===== config.mk =====
export PLATFORM = asap7
export DESIGN_NAME = contador_bcd_varredura
export DESIGN_NICKNAME = d
export VERILOG_FILES = /design/src/rtl/contador_bcd_varredura.sv
export SDC_FILE = /design/constraint.sdc
export NUM_CORES = 1
export LEC_CHECK = 0
export BUFFER_PORTS_ARGS = -buffer_cell BUFx4_ASAP7_75t_R
export CORE_MARGIN = 1.2
export CORE_UTILIZATION = 33
export CORNER = TC
export DETAILED_ROUTE_END_ITERATION = 6
export REMOVE_ABC_BUFFERS = 1
export SLEW_MARGIN = 5
export SYNTH_ARGS = -nofsm -noshare
export SYNTH_HDL_FRONTEND = slang
export SYNTH_SLANG_ARGS = --single-unit

===== constraint.sdc =====
# times in ps, capacitances in fF
create_clock -name clk -period 404 [get_ports clk]
set_input_delay 40.4 -clock clk [delete_from_list [all_inputs] [get_ports clk]]
set_output_delay 40.4 -clock clk [all_outputs]
set_load 0.5 [all_outputs]

===== src/rtl/contador_bcd_varredura.sv =====
// N-digit BCD up/down counter that time-multiplexes its digits onto one shared 4-bit bus (A..D) plus an active-low digit select.
// Latency: valor/carry one cycle after load/en; A..D and dig_sel one cycle after an index or valor change. No backpressure.
// Optional build macro SUPRIME_ZEROS_EN enables leading-zero blanking of dig_sel.
module contador_bcd_varredura #(
    parameter int N_DIGITOS = 4,
    parameter int DIV_VARR  = 50000
) (
    input  logic                   clk,
    input  logic                   reset,
    input  logic                   en,
    input  logic                   up,
    input  logic                   load,
    input  logic [4*N_DIGITOS-1:0] load_val,
    output logic                   A,
    output logic                   B,
    output logic                   C,
    output logic                   D,
    output logic [N_DIGITOS-1:0]   dig_sel,
    output logic                   carry,
    output logic [4*N_DIGITOS-1:0] valor
);

    localparam int IDX_W = (N_DIGITOS > 1) ? $clog2(N_DIGITOS) : 1;
    localparam int PRE_W = $clog2(DIV_VARR);
    localparam logic [IDX_W-1:0]     IDX_ULT = IDX_W'(N_DIGITOS - 1);
    localparam logic [PRE_W-1:0]     PRE_ULT = PRE_W'(DIV_VARR - 1);
    localparam logic [N_DIGITOS-1:0] SEL_RST = ~(N_DIGITOS'(1));

    logic [4*N_DIGITOS-1:0] valor_q, valor_d;
    logic                   carry_q, carry_d;
    logic [PRE_W-1:0]       presc_q, presc_d;
    logic [IDX_W-1:0]       idx_q, idx_d;
    logic [3:0]             bcd_q, bcd_d;
    logic [N_DIGITOS-1:0]   dig_sel_q, dig_sel_d;

    logic [3:0] nib;
    logic       ripple;

    // Counter: load clamps each nibble to 9; a count ripples from digit 0 upward
    always_comb begin
        valor_d = valor_q;
        carry_d = 1'b0;
        nib     = 4'd0;
        ripple  = 1'b0;
        if (load) begin
            for (int i = 0; i < N_DIGITOS; i++) begin
                nib = load_val[4*i +: 4];
                valor_d[4*i +: 4] = (nib > 4'd9) ? 4'd9 : nib;
            end
        end else if (en) begin
            ripple = 1'b1;
            for (int i = 0; i < N_DIGITOS; i++) begin
                nib = valor_q[4*i +: 4];
                if (ripple) begin
                    if (up) begin
                        if (nib == 4'd9) begin
                            nib = 4'd0;
                        end else begin
                            nib    = nib + 4'd1;
                            ripple = 1'b0;
                        end
                    end else begin
                        if (nib == 4'd0) begin
                            nib = 4'd9;
                        end else begin
                            nib    = nib - 4'd1;
                            ripple = 1'b0;
                        end
                    end
                end
                valor_d[4*i +: 4] = nib;
            end
            // Ripple still set past the top digit means the whole counter wrapped
            carry_d = ripple;
        end
    end

    always_comb begin
        presc_d = presc_q + PRE_W'(1);
        idx_d   = idx_q;
        if (presc_q == PRE_ULT) begin
            presc_d = '0;
            idx_d   = (idx_q == IDX_ULT) ? '0 : idx_q + IDX_W'(1);
        end
    end

`ifdef SUPRIME_ZEROS_EN
    // zero_acima[i]: digit i and every more-significant digit are zero
    logic [N_DIGITOS-1:0] zero_acima;
    always_comb begin
        zero_acima = '0;
        zero_acima[N_DIGITOS-1] = (valor_q[4*N_DIGITOS-1 -: 4] == 4'd0);
        for (int i = N_DIGITOS - 2; i >= 0; i--) begin
            zero_acima[i] = (valor_q[4*i +: 4] == 4'd0) && zero_acima[i+1];
        end
    end
`endif

    always_comb begin
        bcd_d     = 4'd0;
        dig_sel_d = '1;
        for (int i = 0; i < N_DIGITOS; i++) begin
            if (idx_q == IDX_W'(i)) begin
                bcd_d        = valor_q[4*i +: 4];
                dig_sel_d[i] = 1'b0;
`ifdef SUPRIME_ZEROS_EN
                if ((i != 0) && zero_acima[i]) begin
                    dig_sel_d = '1;
                end
`endif
            end
        end
    end

    always_ff @(posedge clk) begin
        if (reset) begin
            valor_q   <= '0;
            carry_q   <= 1'b0;
            presc_q   <= '0;
            idx_q     <= '0;
            bcd_q     <= 4'd0;
            dig_sel_q <= SEL_RST;
        end else begin
            valor_q   <= valor_d;
            carry_q   <= carry_d;
            presc_q   <= presc_d;
            idx_q     <= idx_d;
            bcd_q     <= bcd_d;
            dig_sel_q <= dig_sel_d;
        end
    end

    assign {A, B, C, D} = bcd_q;
    assign dig_sel      = dig_sel_q;
    assign carry        = carry_q;
    assign valor        = valor_q;

endmodule


===== asap7_excerpts/config.mk =====
# From asap7/config.mk (excerpt)
# The design's config.mk overrides what is set with ?=.
export DONT_USE_CELLS          = *x1p*_ASAP7* *xp*_ASAP7*
export DONT_USE_CELLS          += SDF* ICG*
export PLACE_DENSITY ?= 0.60
export MIN_ROUTING_LAYER       ?= M2
export MIN_CLK_ROUTING_LAYER   ?= M4
export MAX_ROUTING_LAYER       ?= M7

===== asap7_excerpts/tech.lef =====
# From asap7/lef/asap7_tech_1x_201209.lef (excerpt)
LAYER M2
  TYPE ROUTING ;
  DIRECTION HORIZONTAL ;
  WIDTH 0.018 ;
  PITCH 0.045 0.036 ;
END M2
LAYER M3
  TYPE ROUTING ;
  DIRECTION VERTICAL ;
  PITCH 0.036 ;
  WIDTH 0.018 ;
END M3
LAYER M4
  TYPE ROUTING ;
  DIRECTION HORIZONTAL ;
  PITCH 0.048 ;
  WIDTH 0.024 ;
END M4
LAYER M5
  TYPE ROUTING ;
  DIRECTION VERTICAL ;
  PITCH 0.048 ;
  WIDTH 0.024 ;
END M5
LAYER M6
  TYPE ROUTING ;
  DIRECTION HORIZONTAL ;
  PITCH 0.064 ;
  WIDTH 0.032 ;
END M6
LAYER M7
  TYPE ROUTING ;
  DIRECTION VERTICAL ;
  PITCH 0.064 ;
  WIDTH 0.032 ;
  TYPE ROUTING ;
  DIRECTION VERTICAL ;
END M7
# From asap7/lef/asap7sc7p5t_28_R_1x_220121a.lef (excerpt)
SITE asap7sc7p5t
  CLASS CORE ;
  SIZE 0.054 BY 0.270 ;
END asap7sc7p5t

===== asap7_excerpts/setRC.tcl =====
# From asap7/setRC.tcl (excerpt)
# Resistance in kohm and capacitance in fF, per um of wire. Final timing uses extracted values instead.
set_layer_rc -layer M2 -resistance 4.62311E-02 -capacitance 1.84542E-01
set_layer_rc -layer M3 -resistance 3.63251E-02 -capacitance 1.53955E-01
set_layer_rc -layer M4 -resistance 2.03083E-02 -capacitance 1.89434E-01
set_layer_rc -layer M5 -resistance 1.93005E-02 -capacitance 1.71593E-01
set_layer_rc -layer M6 -resistance 1.18619E-02 -capacitance 1.76146E-01
set_layer_rc -layer M7 -resistance 1.25311E-02 -capacitance 1.47030E-01
set_wire_rc -signal -resistance 3.23151E-02 -capacitance 1.73323E-01
set_wire_rc -clock -resistance 5.13971E-02 -capacitance 1.44549E-01

===== asap7_excerpts/cells.lib =====
/* Excerpt of the cell library that the flow read, with its values unchanged. Cells: for some kinds
   of gate, the type with the most instances after synthesis (run 1). Some cells of the worst setup
   path after synthesis (run 1) are included. Some of that path's arcs have their delay table, in
   full. Further tables are examples, with their first few index points only. All files have the
   units and conditions of the first. Everything else is left out. */
/* asap7/lib/NLDM/asap7sc7p5t_INVBUF_RVT_TT_nldm_220122.lib.gz */
library (asap7sc7p5t_INVBUF_RVT_TT_nldm_211120) {
  delay_model : table_lookup;
  capacitive_load_unit (1,ff);
  leakage_power_unit : "1pW";
  time_unit : "1ps";
  voltage_unit : "1V";
  nom_temperature : 25;
  nom_voltage : 0.7;
  operating_conditions (PVT_0P7V_25C) {
    process : 1;
    temperature : 25;
    voltage : 0.7;
  }
  lu_table_template (delay_template_7x7_x1) {
    variable_1 : input_net_transition;
    variable_2 : total_output_net_capacitance;
  }
  cell (BUFx3_ASAP7_75t_R) {
    area : 0.08748;
    pin (Y) {
      direction : output;
      function : "A";
      timing () {
        related_pin : "A";
        timing_sense : positive_unate;
        timing_type : combinational;
        cell_fall (delay_template_7x7_x1) {
          index_1 ("5, 10, 20, 40, 80, 160, 320");
          index_2 ("1.44, 2.88, 5.76, 11.52, 23.04, 46.08, 92.16");
          values ( \
            "16.6395, 18.8667, 22.6254, 29.2754, 41.9648, 67.0208, 116.975", \
            "18.3329, 20.5664, 24.3236, 30.9962, 43.6936, 68.7655, 118.733", \
            "22.0225, 24.2364, 27.9728, 34.4761, 47.1618, 72.2073, 122.171", \
            "28.2286, 30.5576, 34.4179, 41.1153, 53.6814, 78.6843, 128.637", \
            "36.802, 39.3076, 43.3931, 50.3196, 63.009, 88.0221, 137.98", \
            "48.5232, 51.374, 55.7983, 62.9923, 75.8811, 100.929, 150.946", \
            "64.3952, 67.6884, 72.6856, 80.5673, 93.6845, 118.575, 168.232" \
          );
        }
      }
    }
    pin (A) {
      direction : input;
      capacitance : 0.62959;
      rise_capacitance : 0.62959;
      fall_capacitance : 0.629566;
    }
  }
  cell (INVx1_ASAP7_75t_R) {
    area : 0.04374;
    leakage_power () {
      value : 51.1588;
    }
    pin (Y) {
      direction : output;
      function : "!A";
    }
    pin (A) {
      direction : input;
      capacitance : 0.619928;
      rise_capacitance : 0.619928;
      fall_capacitance : 0.619647;
    }
  }
}
/* asap7/lib/NLDM/asap7sc7p5t_SEQ_RVT_TT_nldm_220123.lib */
library (asap7sc7p5t_SEQ_RVT_TT_nldm_220123) {
  lu_table_template (delay_template_7x7) {
    variable_1 : input_net_transition;
    variable_2 : total_output_net_capacitance;
  }
  power_lut_template (passive_power_template_7x1) {
    variable_1 : input_transition_time;
  }
  cell (DFFHQNx1_ASAP7_75t_R) {
    area : 0.2916;
    leakage_power () {
      value : 229.737;
    }
    pin (QN) {
      direction : output;
      function : "IQN";
      timing () {
        related_pin : "CLK";
        timing_sense : non_unate;
        timing_type : rising_edge;
        cell_fall (delay_template_7x7) {
          index_1 ("5, 10, 20, 40, 80, 160, 320");
          index_2 ("0.72, 1.44, 2.88, 5.76, 11.52, 23.04, 46.08");
          values ( \
            "45.3965, 50.6291, 58.9449, 71.3712, 92.0028, 130.155, 205.035", \
            "47.1353, 52.3665, 60.6831, 73.1098, 93.7363, 131.906, 206.78", \
            "50.4067, 55.6394, 63.9543, 76.3841, 97.0178, 135.181, 210.049", \
            "56.0443, 61.2689, 69.5821, 82.014, 102.663, 140.816, 215.688", \
            "63.7522, 69.0054, 77.3232, 89.7627, 110.403, 148.556, 223.446", \
            "74.2208, 79.4393, 87.7537, 100.194, 120.85, 159.017, 233.905", \
            "88.24, 93.4425, 101.744, 114.199, 134.848, 173.039, 247.907" \
          );
        }
      }
    }
    pin (CLK) {
      direction : input;
      capacitance : 0.474736;
      rise_capacitance : 0.474467;
      fall_capacitance : 0.474736;
      internal_power () {
        when : "(!D * !QN)";
        fall_power (passive_power_template_7x1) {
          index_1 ("5, 10, 20");
          values ( \
            "0.573837, 0.570405, 0.564506" \
          );
        }
      }
    }
    pin (D) {
      direction : input;
      capacitance : 0.558822;
      rise_capacitance : 0.558822;
      fall_capacitance : 0.555706;
    }
    ff (IQN,IQNN) {
      clocked_on : "CLK";
      next_state : "!D";
    }
  }
}
/* asap7/lib/NLDM/asap7sc7p5t_SIMPLE_RVT_TT_nldm_211120.lib.gz */
library (asap7sc7p5t_SIMPLE_RVT_TT_nldm_211120) {
  lu_table_template (delay_template_7x7_x1) {
    variable_1 : input_net_transition;
    variable_2 : total_output_net_capacitance;
  }
  cell (AND2x4_ASAP7_75t_R) {
    area : 0.1458;
    pin (Y) {
      direction : output;
      function : "(A * B)";
      timing () {
        related_pin : "B";
        timing_sense : positive_unate;
        timing_type : combinational;
        cell_rise (delay_template_7x7_x1) {
          index_1 ("5, 10, 20, 40, 80, 160, 320");
          index_2 ("2.88, 5.76, 11.52, 23.04, 46.08, 92.16, 184.32");
          values ( \
            "18.6756, 22.2682, 28.5449, 40.2857, 63.2685, 109.031, 200.424", \
            "20.1789, 23.7591, 30.0405, 41.7883, 64.7817, 110.548, 201.936", \
            "23.3771, 26.9482, 33.2286, 44.9868, 67.9941, 113.772, 205.17", \
            "28.2726, 31.9331, 38.3142, 50.109, 73.11, 118.879, 210.289", \
            "34.775, 38.4717, 44.768, 56.6828, 79.77, 125.643, 216.998", \
            "43.2358, 47.1337, 53.5716, 65.3114, 88.4222, 134.665, 225.958", \
            "53.4335, 57.8262, 64.5998, 76.3532, 99.2799, 145.099, 236.736" \
          );
        }
      }
    }
    pin (A) {
      direction : input;
      capacitance : 1.02282;
      rise_capacitance : 1.02282;
      fall_capacitance : 1.00014;
    }
    pin (B) {
      direction : input;
      capacitance : 0.986417;
      rise_capacitance : 0.98545;
      fall_capacitance : 0.986417;
    }
  }
  cell (AND3x1_ASAP7_75t_R) {
    area : 0.08748;
    leakage_power () {
      value : 100.76;
    }
    pin (Y) {
      direction : output;
      function : "(A * B * C)";
    }
    pin (A) {
      direction : input;
      capacitance : 0.589755;
      rise_capacitance : 0.589102;
      fall_capacitance : 0.589755;
    }
    pin (B) {
      direction : input;
      capacitance : 0.553015;
      rise_capacitance : 0.553015;
      fall_capacitance : 0.541101;
    }
    pin (C) {
      direction : input;
      capacitance : 0.55229;
      rise_capacitance : 0.55229;
      fall_capacitance : 0.539277;
    }
  }
  cell (OR3x1_ASAP7_75t_R) {
    area : 0.08748;
    leakage_power () {
      value : 98.7865;
    }
    pin (Y) {
      direction : output;
      function : "(A) + (B) + (C)";
    }
    pin (A) {
      direction : input;
      capacitance : 0.591509;
      rise_capacitance : 0.591509;
      fall_capacitance : 0.589412;
    }
    pin (B) {
      direction : input;
      capacitance : 0.553062;
      rise_capacitance : 0.541743;
      fall_capacitance : 0.553062;
    }
    pin (C) {
      direction : input;
      capacitance : 0.553348;
      rise_capacitance : 0.540973;
      fall_capacitance : 0.553348;
    }
  }
}

== After elaboration in Yosys (flattened, before gate mapping) ==
Cells that the tools add are included.

* Add/sub/neg operators: 10
* Multipliers: 0
* Divide/modulo/power cells: 0
* Magnitude comparators: 4
* Eq/ne operators: 8
* Shift-type cells: 0
* Muxes and demuxes: 50
* Bitwise gates (word level): 2
* Reductions and logical operators: 14

{| class="wikitable"
|+ Operator list
! operator !! number
|-
| 4-bit 2-to-1 mux || 23
|-
| 16-bit 2-to-1 mux || 2
|-
| 1-bit 2-to-1 mux || 24
|-
| 16-bit by 1-bit adder with 16-bit output, second input constant || 1
|-
| 4-bit by 1-bit adder with 4-bit output, second input constant || 4
|-
| 16-bit equality test, second input constant || 1
|-
| 4-bit equality test, second input constant || 4
|-
| 4-bit greater-than comparator, second input constant || 4
|-
| 4-bit logical NOT || 4
|-
| 4-bit by 1-bit subtractor with 4-bit output, second input constant || 4
|-
| 2-bit nonzero test || 4
|-
| 2-bit AND reduction || 3
|-
| 2-bit equality test, second input constant || 2
|-
| 4-bit OR reduction || 1
|-
| 2-bit by 1-bit adder with 2-bit output, second input constant || 1
|-
| 2-bit by 1-bit equality test with 1-bit output, second input constant || 1
|-
| 2-bit logical NOT || 1
|-
| 2-bit 2-to-1 mux || 1
|-
| 1-bit NOT || 2
|-
| 2-bit OR reduction || 1
|}

* Register bits: 43
* Latch bits: 0
* RAM bits: 0
* ROM bits: 0
* Input port bits: 21
* Logic and storage cells: 97
* Memories: 0

== Logic depth before layout (Yosys ltp) ==
Gate-level depths: netlist (run 1).

* Depth in word-level cells: 14
* Depth in mapped cells: 8

== Worst setup path after synthesis (run 1) ==
Ideal clock, no wire load.

* Path type: reg-to-reg
* Start point: register presc_q[0]
* End point: register presc_q[15]
* Arrival time: 289.2 ps
* Path slack: 99.9 ps
* Cell stages (with the launch flop): 8
* Buffers on the path: 1
* Clock period less this slack: 304.1 ps
* Cell sequence: DFFHQNx1 -> OR4x1 -> BUFx3 -> OR3x1 -> OR3x1 -> OR3x1 -> XOR2x2 -> AND2x4

* Longest elaborated chain between the ends: 2

{| class="wikitable"
|+ RTL lines
! item !! line !! text
|-
| start: declaration || 31 || <nowiki>logic [PRE_W-1:0] presc_q, presc_d;</nowiki>
|-
| start signal: assignment || 126 || <nowiki>presc_q <= presc_d;</nowiki>
|-
| parallel branches: the longest is 2 deep, another holds 16-bit by 1-bit adder with 16-bit output || n/a ||
|}

Several ways; the timed one is not identified.
A chain may end at the register's enable or synchronous reset.

== Worst setup path after layout (run 1) ==
Same ends and word-level chain as after synthesis.

== The excerpt's cells in the synthesized netlist (run 1) ==
{| class="wikitable"
|+ Instances and area
! cell !! number !! total area (µm²)
|-
| DFFHQNx1 || 43 || 12.539
|-
| AND3x1 || 32 || 2.799
|-
| INVx1 || 31 || 1.356
|-
| OR3x1 || 26 || 2.274
|-
| BUFx3 || 4 || 0.350
|-
| AND2x4 || 1 || 0.146
|-
| other types (26) || 201 || 20.849
|-
| total || 338 || 40.314
|}

== Worst setup path after synthesis (run 1), arc by arc ==
Ideal clock, no wire load.

* Path type: reg-to-reg
* Launch clock arrival: 0.0 ps

{| class="wikitable"
|+ Arcs
! cell !! pins !! edge in and out !! input slew (ps) !! fanout !! load (fF) !! arc delay (ps) !! arrival at the output (ps)
|-
| DFFHQNx1 || CLK to QN || rise to fall || 0.0 || 5 || 3.67 || 60.6 || 60.6
|-
| OR4x1 || A to Y || fall to fall || 40.0 || 1 || 0.63 || 40.1 || 100.7
|-
| BUFx3 || A to Y || fall to fall || 13.7 || 8 || 5.68 || 25.6 || 126.3
|-
| OR3x1 || A to Y || fall to fall || 17.3 || 4 || 2.60 || 37.3 || 163.5
|-
| OR3x1 || C to Y || fall to fall || 24.3 || 4 || 2.60 || 40.4 || 203.9
|-
| OR3x1 || C to Y || fall to fall || 24.6 || 1 || 0.96 || 33.2 || 237.1
|-
| XOR2x2 || B to Y || fall to rise || 14.1 || 1 || 0.99 || 34.5 || 271.6
|-
| AND2x4 || B to Y || rise to rise || 10.8 || 1 || 0.56 || 17.6 || 289.2
|}

* Arrival time: 289.2 ps
* Data required time: 389.1 ps
* Path slack: 99.9 ps

==> results_dict.tcl, run 1 <==
set metrics [dict create \
    slew_violations 0 \
    synth_compound_area_share_pct 24.9 \
    post-place-ws_ps 81.5 \
    cts_resized 0 \
    clock_path_buffers 2 \
    clkSinkCount 43 \
    start_util_pct 34.1 \
    setup_ws_ps 81.9 \
    switching_share_pct 27.5 \
    m2_length_um 346 \
    num_vias 3052 \
    cts_inserted_buffers 5 \
    totalPowerFinal_uw 311 \
    hold_path_class "primary input to flip-flop" \
    viasPerCell 6.80 \
    netlist-cell-type-count 32 \
    n_antenna_cell 0 \
    fmax_mhz 3100 \
    ys_seq_area_share_pct 31.1 \
    num_rows 40 \
    portBuffers 45 \
    syn-cell-area_um2 40.3 \
    overflow 0 \
    synth_warnings 1 \
    period_minus_slack_ps 322 \
    r2r_setup_slack_ps 82 \
    p_clk_share_pct 31.4 \
    synth_xor_xnor_area_share_pct 4.38 \
    worstSetupPathType "flip-flop to flip-flop" \
    setup_tns_ps 0 \
    ys.flop_type "DFFHQNx1" \
    power_frac_seq_pct 45.5 \
    worst_path_most_repeated_cell "OR3x1" \
    first_iter_violations 70 \
    root_buffer "BUFx4" \
    path_cells "OR4x1 -> OR3x1 -> OR3x1 -> OR3x1 -> XOR2x2 -> AND2x4" \
    fin_nets 389 \
    cts_tree "built" \
    rsz0062_at_grt "no" \
    grt_max_degree 27 \
    power_density_nw_per_um2 6660 \
    core_area_um2 118 \
    synthArstFlopShare_pct 0 \
    ios 46 \
    arrival_ps 369 \
    status "finished clean" \
    vdd_drop_max_mv 2.61 \
    wire_per_inst_um 1.79 \
    required_ps 451 \
    relSlewSlack_pct 63.6 \
    endpoint_kind "flip-flop" \
    wl_m3_um 357 \
    crit_fanout 8 \
    postSynthAreaPerCell_um2 0.119 \
    grt_pass1_vias 2809 \
    dp_hpwl_um 601 \
    post-route-period-util_pct 79.7 \
    area_delta_synth_final_pct 16.0 \
    ant_nets 0 \
    fin_skew_ps 4.33 \
    firstDrtPassIters 3 \
    dieArea_um2 181 \
    drv_cap 0 \
    postCtsSetupRepairBufs 0 \
    die_w_um 13.5 \
    die_h_um 13.5 \
    crit_family "simple AND/OR/NAND/NOR gates" \
    drive_above_1_share_pct 36.9 \
    setup_viol 0 \
    clk_pin_slew_worst_paths_ps 28 \
    leakagePower_nw 41.4 \
    critical_path_buf_inv_count 0 \
    synth_fa_ha_area_share_pct 0 \
    drc 0 \
    pwr-share-comb_pct 23.2 \
    wl_m4_um 72 \
    switchingPower_uw 85.6 \
    p_int_uw 226 \
    final-hold-violation-count 0 \
    netlist_instances 338 \
    final_cell_mix "BUFx4 (50), DFFHQNx1 (43), AND3x1 (32), INVx1 (31), OR3x1 (26)" \
    cp-start-kind "flip-flop" \
    grt_usage_pct 5.42 \
    synth_comb_area_leader "simple AND/OR/NAND/NOR gates" \
    place_congestion 0.533 \
    wirelength_um 803 \
    synth-simple-area-share_pct 31.5 \
    crit_path_top_delay_cell "DFFHQNx1" \
    ys_ff_latch 43 \
    cts_max_level 2 \
    clk_latency_ps 59 \
    final_common_cell "BUFx4" \
    holdBufCountCts 0 \
    cpPeakStageDelay_ps 70 \
    grt_pass1_wl_um 1310 \
    worst_pin_slew_ps 116 \
]
cell families after synthesis:
family	after synthesis
AO/OA/AOI/OAI	87
buffers and inverters	57
flip-flops	43
XOR/XNOR	11
AND/OR/NAND/NOR	140
worst paths after layout:
kind,start,end,depth (start not counted)
setup / recovery,presc_q[0]$_SDFF_PP0_,presc_q[15]$_SDFF_PP0_,6
hold reg to reg,presc_q[3]$_SDFF_PP0_,presc_q[3]$_SDFF_PP0_,2
setup reg to reg,presc_q[0]$_SDFF_PP0_,presc_q[15]$_SDFF_PP0_,6
hold / removal,reset,valor[6]$_SDFFE_PP0P_,2
sequential cells by signal (all words and copies together) (netlist names):
name     cells
carry        1
idx_q        2
valor       16
dig_sel      4
presc_q     16
bcd_q        4
cells in the mapped netlist (all sizes together) (6+ instances only):
cell type | instances | area [um^2]
NOR2 | 18 | 1.57
OR2 | 9 | 0.787
AO221 | 8 | 1.17
AND3 | 33 | 2.90
AND4 | 7 | 0.714
OA21 | 18 | 1.84
XOR2 | 6 | 0.962
OR3 | 26 | 2.27
AO21 | 19 | 1.66
OA211 | 15 | 1.75
DFFHQN | 43 | 12.5
OAI21 | 8 | 0.933
AND2 | 23 | 2.07
NAND2 | 15 | 1.31
AOI21 | 7 | 0.816
BUF | 23 | 1.74
INV | 34 | 1.53
metal layers:
metal / track usage, % / up-vias / share of wire [%]
M1: - / 1240 / -
M7: 0 / - / 0
M4: 1.78 / 27 / 9.0
M5: 1.61 / 0 / 3.2
M3: 9.93 / 173 / 44
M2: 13.2 / 1612 / 43
M6: 0 / 0 / 0
power by group through the flow:
stage / combinational (mW) / clock [mW] / sequential (mW)
after CTS: 0.0723 / 0.0996 / 0.141
after global placement: 0.0721 / 0 / 0.147
after global routing: 0.0758 / 0.103 / 0.142
after floorplan: 0.0510 / 0 / 0.145
after detailed placement: 0.0721 / 0 / 0.147
final: 0.0721 / 0.0977 / 0.142
per-stage QoR:
stage | hold WS (ps) | instance area (um^2) | cells | utilization (%)
3_3_place_gp | 66.1 | 45.6 | 441 | 38.5
4_1_cts | 10.7 | 46.8 | 449 | 39.5
3_5_place_dp | 66.1 | 45.6 | 441 | 38.5
6_report | 11.4 | 46.8 | 449 | 39.5
5_1_grt | 11.9 | 46.8 | 449 | 39.5
2_1_floorplan | 36.1 | 38.6 | 315 | -
layout make-up:
| class | count | area [um^2] |
|---|---|---|
| fillers | 598 | 71.6 |
| multi-input cells | 238 | 24.5 |
| flip-flops and latches | 43 | 12.5 |
| repair buffers | 46 | 4.68 |
| well taps | 80 | 2.33 |
| inverters | 34 | 1.53 |
| clock buffers | 7 | 1.06 |
| clock inverters | 1 | 0.102 |
No activity file was read; power rests on OpenSTA's default activity.
==> inputs of run 2 (changes only) <==
- clock period: 404 -> 320 ps (I/O delays scaled with it)
==> run 2 against run 1 <==
  * Sequential power grew 23%
  * Sequential share of layout area is 1.1 points lower
  * Combinational power grew 40%
  * Highest routed layer unchanged
  * Flip-flop and latch count unchanged
  * Core utilization rose by 1.6 points
  * Final cell count grew 4.0%
  * Maximum frequency increased by 8.6%
  * Critical endpoint unchanged
==> results_dict.tcl, run 2 (synthesized netlist as in run 1, its figures left out) <==
set metrics [dict create \
    n_antenna_cell 0 \
    root_buffer "BUFx4" \
    relSlewSlack_pct 64.0 \
    viasPerCell 6.79 \
    status "finished clean" \
    slew_violations 0 \
    power_density_nw_per_um2 8800 \
    post-route-period-util_pct 92.7 \
    die_h_um 13.5 \
    vdd_drop_max_mv 3.33 \
    arrival_ps 344 \
    leakagePower_nw 44.6 \
    cts_max_level 2 \
    overflow 0 \
    holdWs_ps 3.56 \
    worstSetupPathType "flip-flop to flip-flop" \
    fin_nets 407 \
    drc 0 \
    dieArea_um2 181 \
    firstDrtPassIters 6 \
    cp-start-kind "flip-flop" \
    whs_path_depth 2 \
    holdBufCountCts 0 \
    num_vias 3171 \
    final_common_cell "BUFx4" \
    nFillCells 603 \
    cts_inserted_buffers 5 \
    start_util_pct 34.1 \
    dp_hpwl_um 631 \
    wl_m3_um 388 \
    setup_tns_ps 0 \
    wl_m4_um 72 \
    utilization_pct 41.1 \
    clock_path_buffers 2 \
    clkSinkCount 43 \
    grt_pass1_vias 2923 \
    r2r_start "presc_q[2]$_SDFF_PP0_" \
    postCtsSetupRepairBufs 0 \
    totalPowerFinal_uw 428 \
    grt_pass1_wl_um 1330 \
    die_w_um 13.5 \
    drv_cap 0 \
    drive_above_1_share_pct 39.8 \
    final_cell_mix "BUFx4 (50), DFFHQNx1 (43), AND3x1 (32), INVx1 (31), OR3x1 (26)" \
    portBuffers 45 \
    fmax_mhz 3370 \
    setup_viol 0 \
    cts_tree "built" \
    hold_start "reset" \
    cts_resized 0 \
    crit_start "presc_q[2]$_SDFF_PP0_" \
    r2r_setup_slack_ps 23 \
    wirelength_um 823 \
    reg2reg_depth 6 \
    clk_latency_ps 59 \
    area_delta_synth_final_pct 20.7 \
    m2_length_um 339 \
    grt_usage_pct 5.55 \
    fin_skew_ps 4.33 \
    rsz0062_at_grt "no" \
    first_iter_violations 109 \
    ios 46 \
    wire_per_inst_um 1.76 \
    required_ps 367 \
    clk_pin_slew_worst_paths_ps 29 \
    worst_pin_slew_ps 115 \
    num_rows 40 \
    hold_path_class "primary input to flip-flop" \
    endpoint_kind "flip-flop" \
    grt_max_degree 26 \
    crit_fanout 4 \
    period_minus_slack_ps 297 \
    place_congestion 0.532 \
    core_area_um2 118 \
    final-hold-violation-count 0 \
    ant_nets 0 \
]
[run 2: cell type report]
| class | count | area (um^2) | area share [%] |
|---|---|---|---|
| multi-input cells | 238 | 24.5 | 50.4 |
| flip-flops and latches | 43 | 12.5 | 25.8 |
| repair buffers | 64 | 6.25 | 12.9 |
| well taps | 80 | 2.33 | 4.79 |
| inverters | 34 | 1.53 | 3.15 |
| clock buffers | 7 | 1.39 | 2.85 |
| clock inverters | 1 | 0.117 | 0.240 |
[run 2: critical path, stage by stage (launching register included)]
cell and delay, ps:
DFFHQNx1 65, OR4x1 51, OR3x1 42, OR3x1 42, OR3x1 34, XOR2x2 35, AND2x4 18
[run 2: metrics by stage]
step	cells	setup WS [ps]	cell area, um^2
floorplan	315	9.73	38.6
global route	467	14.2	48.7
global placement	459	27.3	47.2
detailed placement	459	24.3	47.2
finish	467	23.3	48.7
CTS	467	23.4	48.7
[run 2: power breakdown]
group          internal, mW  total [mW]  leakage [nW]  switching (mW)
Clock                0.0927       0.153          2.18          0.0600
Combinational        0.0570       0.101          32.8          0.0444
Sequential            0.166       0.174          9.55         0.00834
Total                 0.315       0.428          44.6           0.113
[run 2: metal layers]
| metal | share of wire [%] | track usage, % |
|---|---|---|
| M3 | 47 | 10.8 |
| M7 | 0 | 0 |
| M2 | 41 | 13.1 |
| M4 | 8.7 | 1.76 |
| M5 | 2.8 | 1.29 |
| M6 | 0 | 0 |
[run 2: path summary, 6_finish.rpt]
| kind | to |
|---|---|
| worst max-delay path | presc_q[15]$_SDFF_PP0_ |
| worst min-delay path | valor[6]$_SDFFE_PP0P_ |
| worst max register to register | presc_q[15]$_SDFF_PP0_ |
| worst min register to register | presc_q[3]$_SDFF_PP0_ |
==> inputs of run 3 (changes only) <==
- PLACE_DENSITY: not set -> 0.54
==> run 3 against run 2 <==
  * Final area down 1.8%
  * Critical path depth unchanged
  * Register-to-register slack gained 2 ps
  * Setup slack improved by 1.7 ps
  * Routed wire length up 1.6%
  * Final cell count decreased by 0.64%
  * Via count down 1.4%
  * Sequential power about the same
  * First-iteration DRC count is 7.3% higher
  * Hold slack better by 2.7 ps
  * Clock power decreased by 36%
  * Critical endpoint unchanged
  * Largest cell class unchanged
==> results_dict.tcl, run 3 (synthesized netlist as in run 1, its figures left out) <==
set metrics [dict create \
    path_cells "OR4x1 -> OR3x1 -> OR3x1 -> OR3x1 -> XOR2x2 -> AND2x4" \
    grtUsagem2_pct 13.6 \
    ios 46 \
    post-place-ws_ps 24.8 \
    first_iter_violations 117 \
    reg2reg_to "presc_q[15]$_SDFF_PP0_" \
    cts_max_level 2 \
    wl_m3_um 375 \
    ant_nets 0 \
    grt_usage_pct 5.76 \
    setup_tns_ps 0 \
    die_w_um 13.5 \
    wire_per_inst_um 1.80 \
    grt_pass1_vias 2943 \
    vdd_drop_max_mv 3.23 \
    r2r_setup_slack_ps 25 \
    dieArea_um2 181 \
    hold_start "reset" \
    whs_path_depth 2 \
    status "finished clean" \
    fin_nets 405 \
    postCtsSetupRepairBufs 0 \
    pwr-share-comb_pct 27.1 \
    use_m3_pct 10.9 \
    crit_fanout 4 \
    reg2reg_depth 6 \
    wl_m4_um 66 \
    p_clk_share_pct 26.2 \
    drive_above_1_share_pct 39.3 \
    leakagePower_nw 43.1 \
    crit_path_top_delay_cell "DFFHQNx1" \
    drv_cap 0 \
    portBuffers 45 \
    utilization_pct 40.4 \
    fmax_mhz 3390 \
    worst_pin_slew_ps 113 \
    required_ps 367 \
    worstSetupPathType "flip-flop to flip-flop" \
    wirelength_um 836 \
    grt_pass1_wl_um 1370 \
    num_vias 3126 \
    cpPeakStageDelay_ps 67 \
    viasPerCell 6.74 \
    die_h_um 13.5 \
    final_common_cell "BUFx4" \
    p_int_uw 266 \
    place_congestion 0.514 \
    slew_violations 0 \
    start_util_pct 34.1 \
    grt.busiest_layer "M2" \
    core_area_um2 118 \
    rsz0062_at_grt "no" \
    drc 0 \
    firstDrtPassIters 4 \
    hold_path_class "primary input to flip-flop" \
    grt_max_degree 26 \
    m2_length_um 360 \
    dp_hpwl_um 639 \
    power_frac_seq_pct 46.7 \
    nFillCells 590 \
    clkSinkCount 43 \
    period_minus_slack_ps 295 \
    gr-usage-m4_pct 1.82 \
    cts_tree "built" \
    switching_share_pct 28.6 \
    clk_pin_slew_worst_paths_ps 25 \
    fin_skew_ps 3.38 \
    cts_inserted_buffers 5 \
    area_delta_synth_final_pct 18.6 \
    r2r_start "presc_q[5]$_SDFF_PP0_" \
    cts_resized 0 \
    endpoint_kind "flip-flop" \
    relSlewSlack_pct 64.8 \
    overflow 0 \
    final-hold-violation-count 0 \
    num_rows 40 \
    holdBufCountCts 0 \
    root_buffer "BUFx4" \
    arrival_ps 342 \
    setup_ws_ps 25.0 \
    min_to "valor[6]$_SDFFE_PP0P_" \
    clock_path_buffers 2 \
    final_cell_mix "BUFx4 (50), DFFHQNx1 (43), AND3x1 (32), INVx1 (31), OR3x1 (26)" \
    cp-start-kind "flip-flop" \
    worst_path_most_repeated_cell "OR3x1" \
    post-route-period-util_pct 92.2 \
    switchingPower_uw 107 \
    clk_latency_ps 57 \
    n_antenna_cell 0 \
    power_density_nw_per_um2 7790 \
    setup_viol 0 \
]
-- run 3: metrics by stage --
stage,hold slack (ps),cells,power (mW),cell area (um^2)
floorplan,27.7,315,0.247,38.6
global placement,67.2,457,0.282,47.0
detailed placement,67.3,457,0.282,47.0
CTS,4.41,464,0.374,47.8
global route,6.61,464,0.385,47.8
finish,6.23,464,0.373,47.8
-- run 3: area by class of cell --
| type | count | area (um^2) | area share [%] |
|---|---|---|---|
| clock buffer | 6 | 0.714 | 1.49 |
| clock inverter | 1 | 0.102 | 0.213 |
| inverter | 34 | 1.53 | 3.20 |
| multi-input combinational | 238 | 24.5 | 51.3 |
| sequential | 43 | 12.5 | 26.2 |
| tap | 80 | 2.33 | 4.88 |
| timing repair buffer | 62 | 6.08 | 12.7 |
-- run 3: how the worst max path moves through the flow --
| stage | slack, ps | depth (start not counted) | from | endpoint |
|---|---|---|---|---|
| final | 25 | 6 | presc_q[5]$_SDFF_PP0_ | presc_q[15]$_SDFF_PP0_ |
| after global routing | 14 | 6 | presc_q[0]$_SDFF_PP0_ | presc_q[14]$_SDFF_PP0_ |
| after CTS | 25 | 6 | presc_q[5]$_SDFF_PP0_ | presc_q[15]$_SDFF_PP0_ |
| after detailed placement | 25 | 6 | presc_q[5]$_SDFF_PP0_ | presc_q[15]$_SDFF_PP0_ |
| after global placement | 28 | 6 | presc_q[0]$_SDFF_PP0_ | presc_q[15]$_SDFF_PP0_ |
| after floorplan | 10 | 6 | presc_q[0]$_SDFF_PP0_ | presc_q[15]$_SDFF_PP0_ |
-- run 3: critical path, delay by kind of cell (launching register included) --
kind / cells / cell delay, ps
flops: 1 / 67
simple gates: 5 / 183
xor+xnor: 1 / 35
-- run 3: power by group through the flow --
stage / Sequential (mW) / Combinational [mW] / Clock (mW)
finish: 0.174 / 0.101 / 0.0974
global route: 0.175 / 0.106 / 0.104
CTS: 0.174 / 0.102 / 0.0988
detailed placement: 0.181 / 0.101 / 0
global placement: 0.181 / 0.102 / 0
floorplan: 0.183 / 0.0644 / 0
-- run 3: metal layers --
metal | up-vias | part of all wire (%)
M3 | 146 | 45
M6 | 0 | 0
M5 | 0 | 3.9
M4 | 28 | 7.9
M7 | - | 0
M2 | 1681 | 43
M1 | 1271 | -
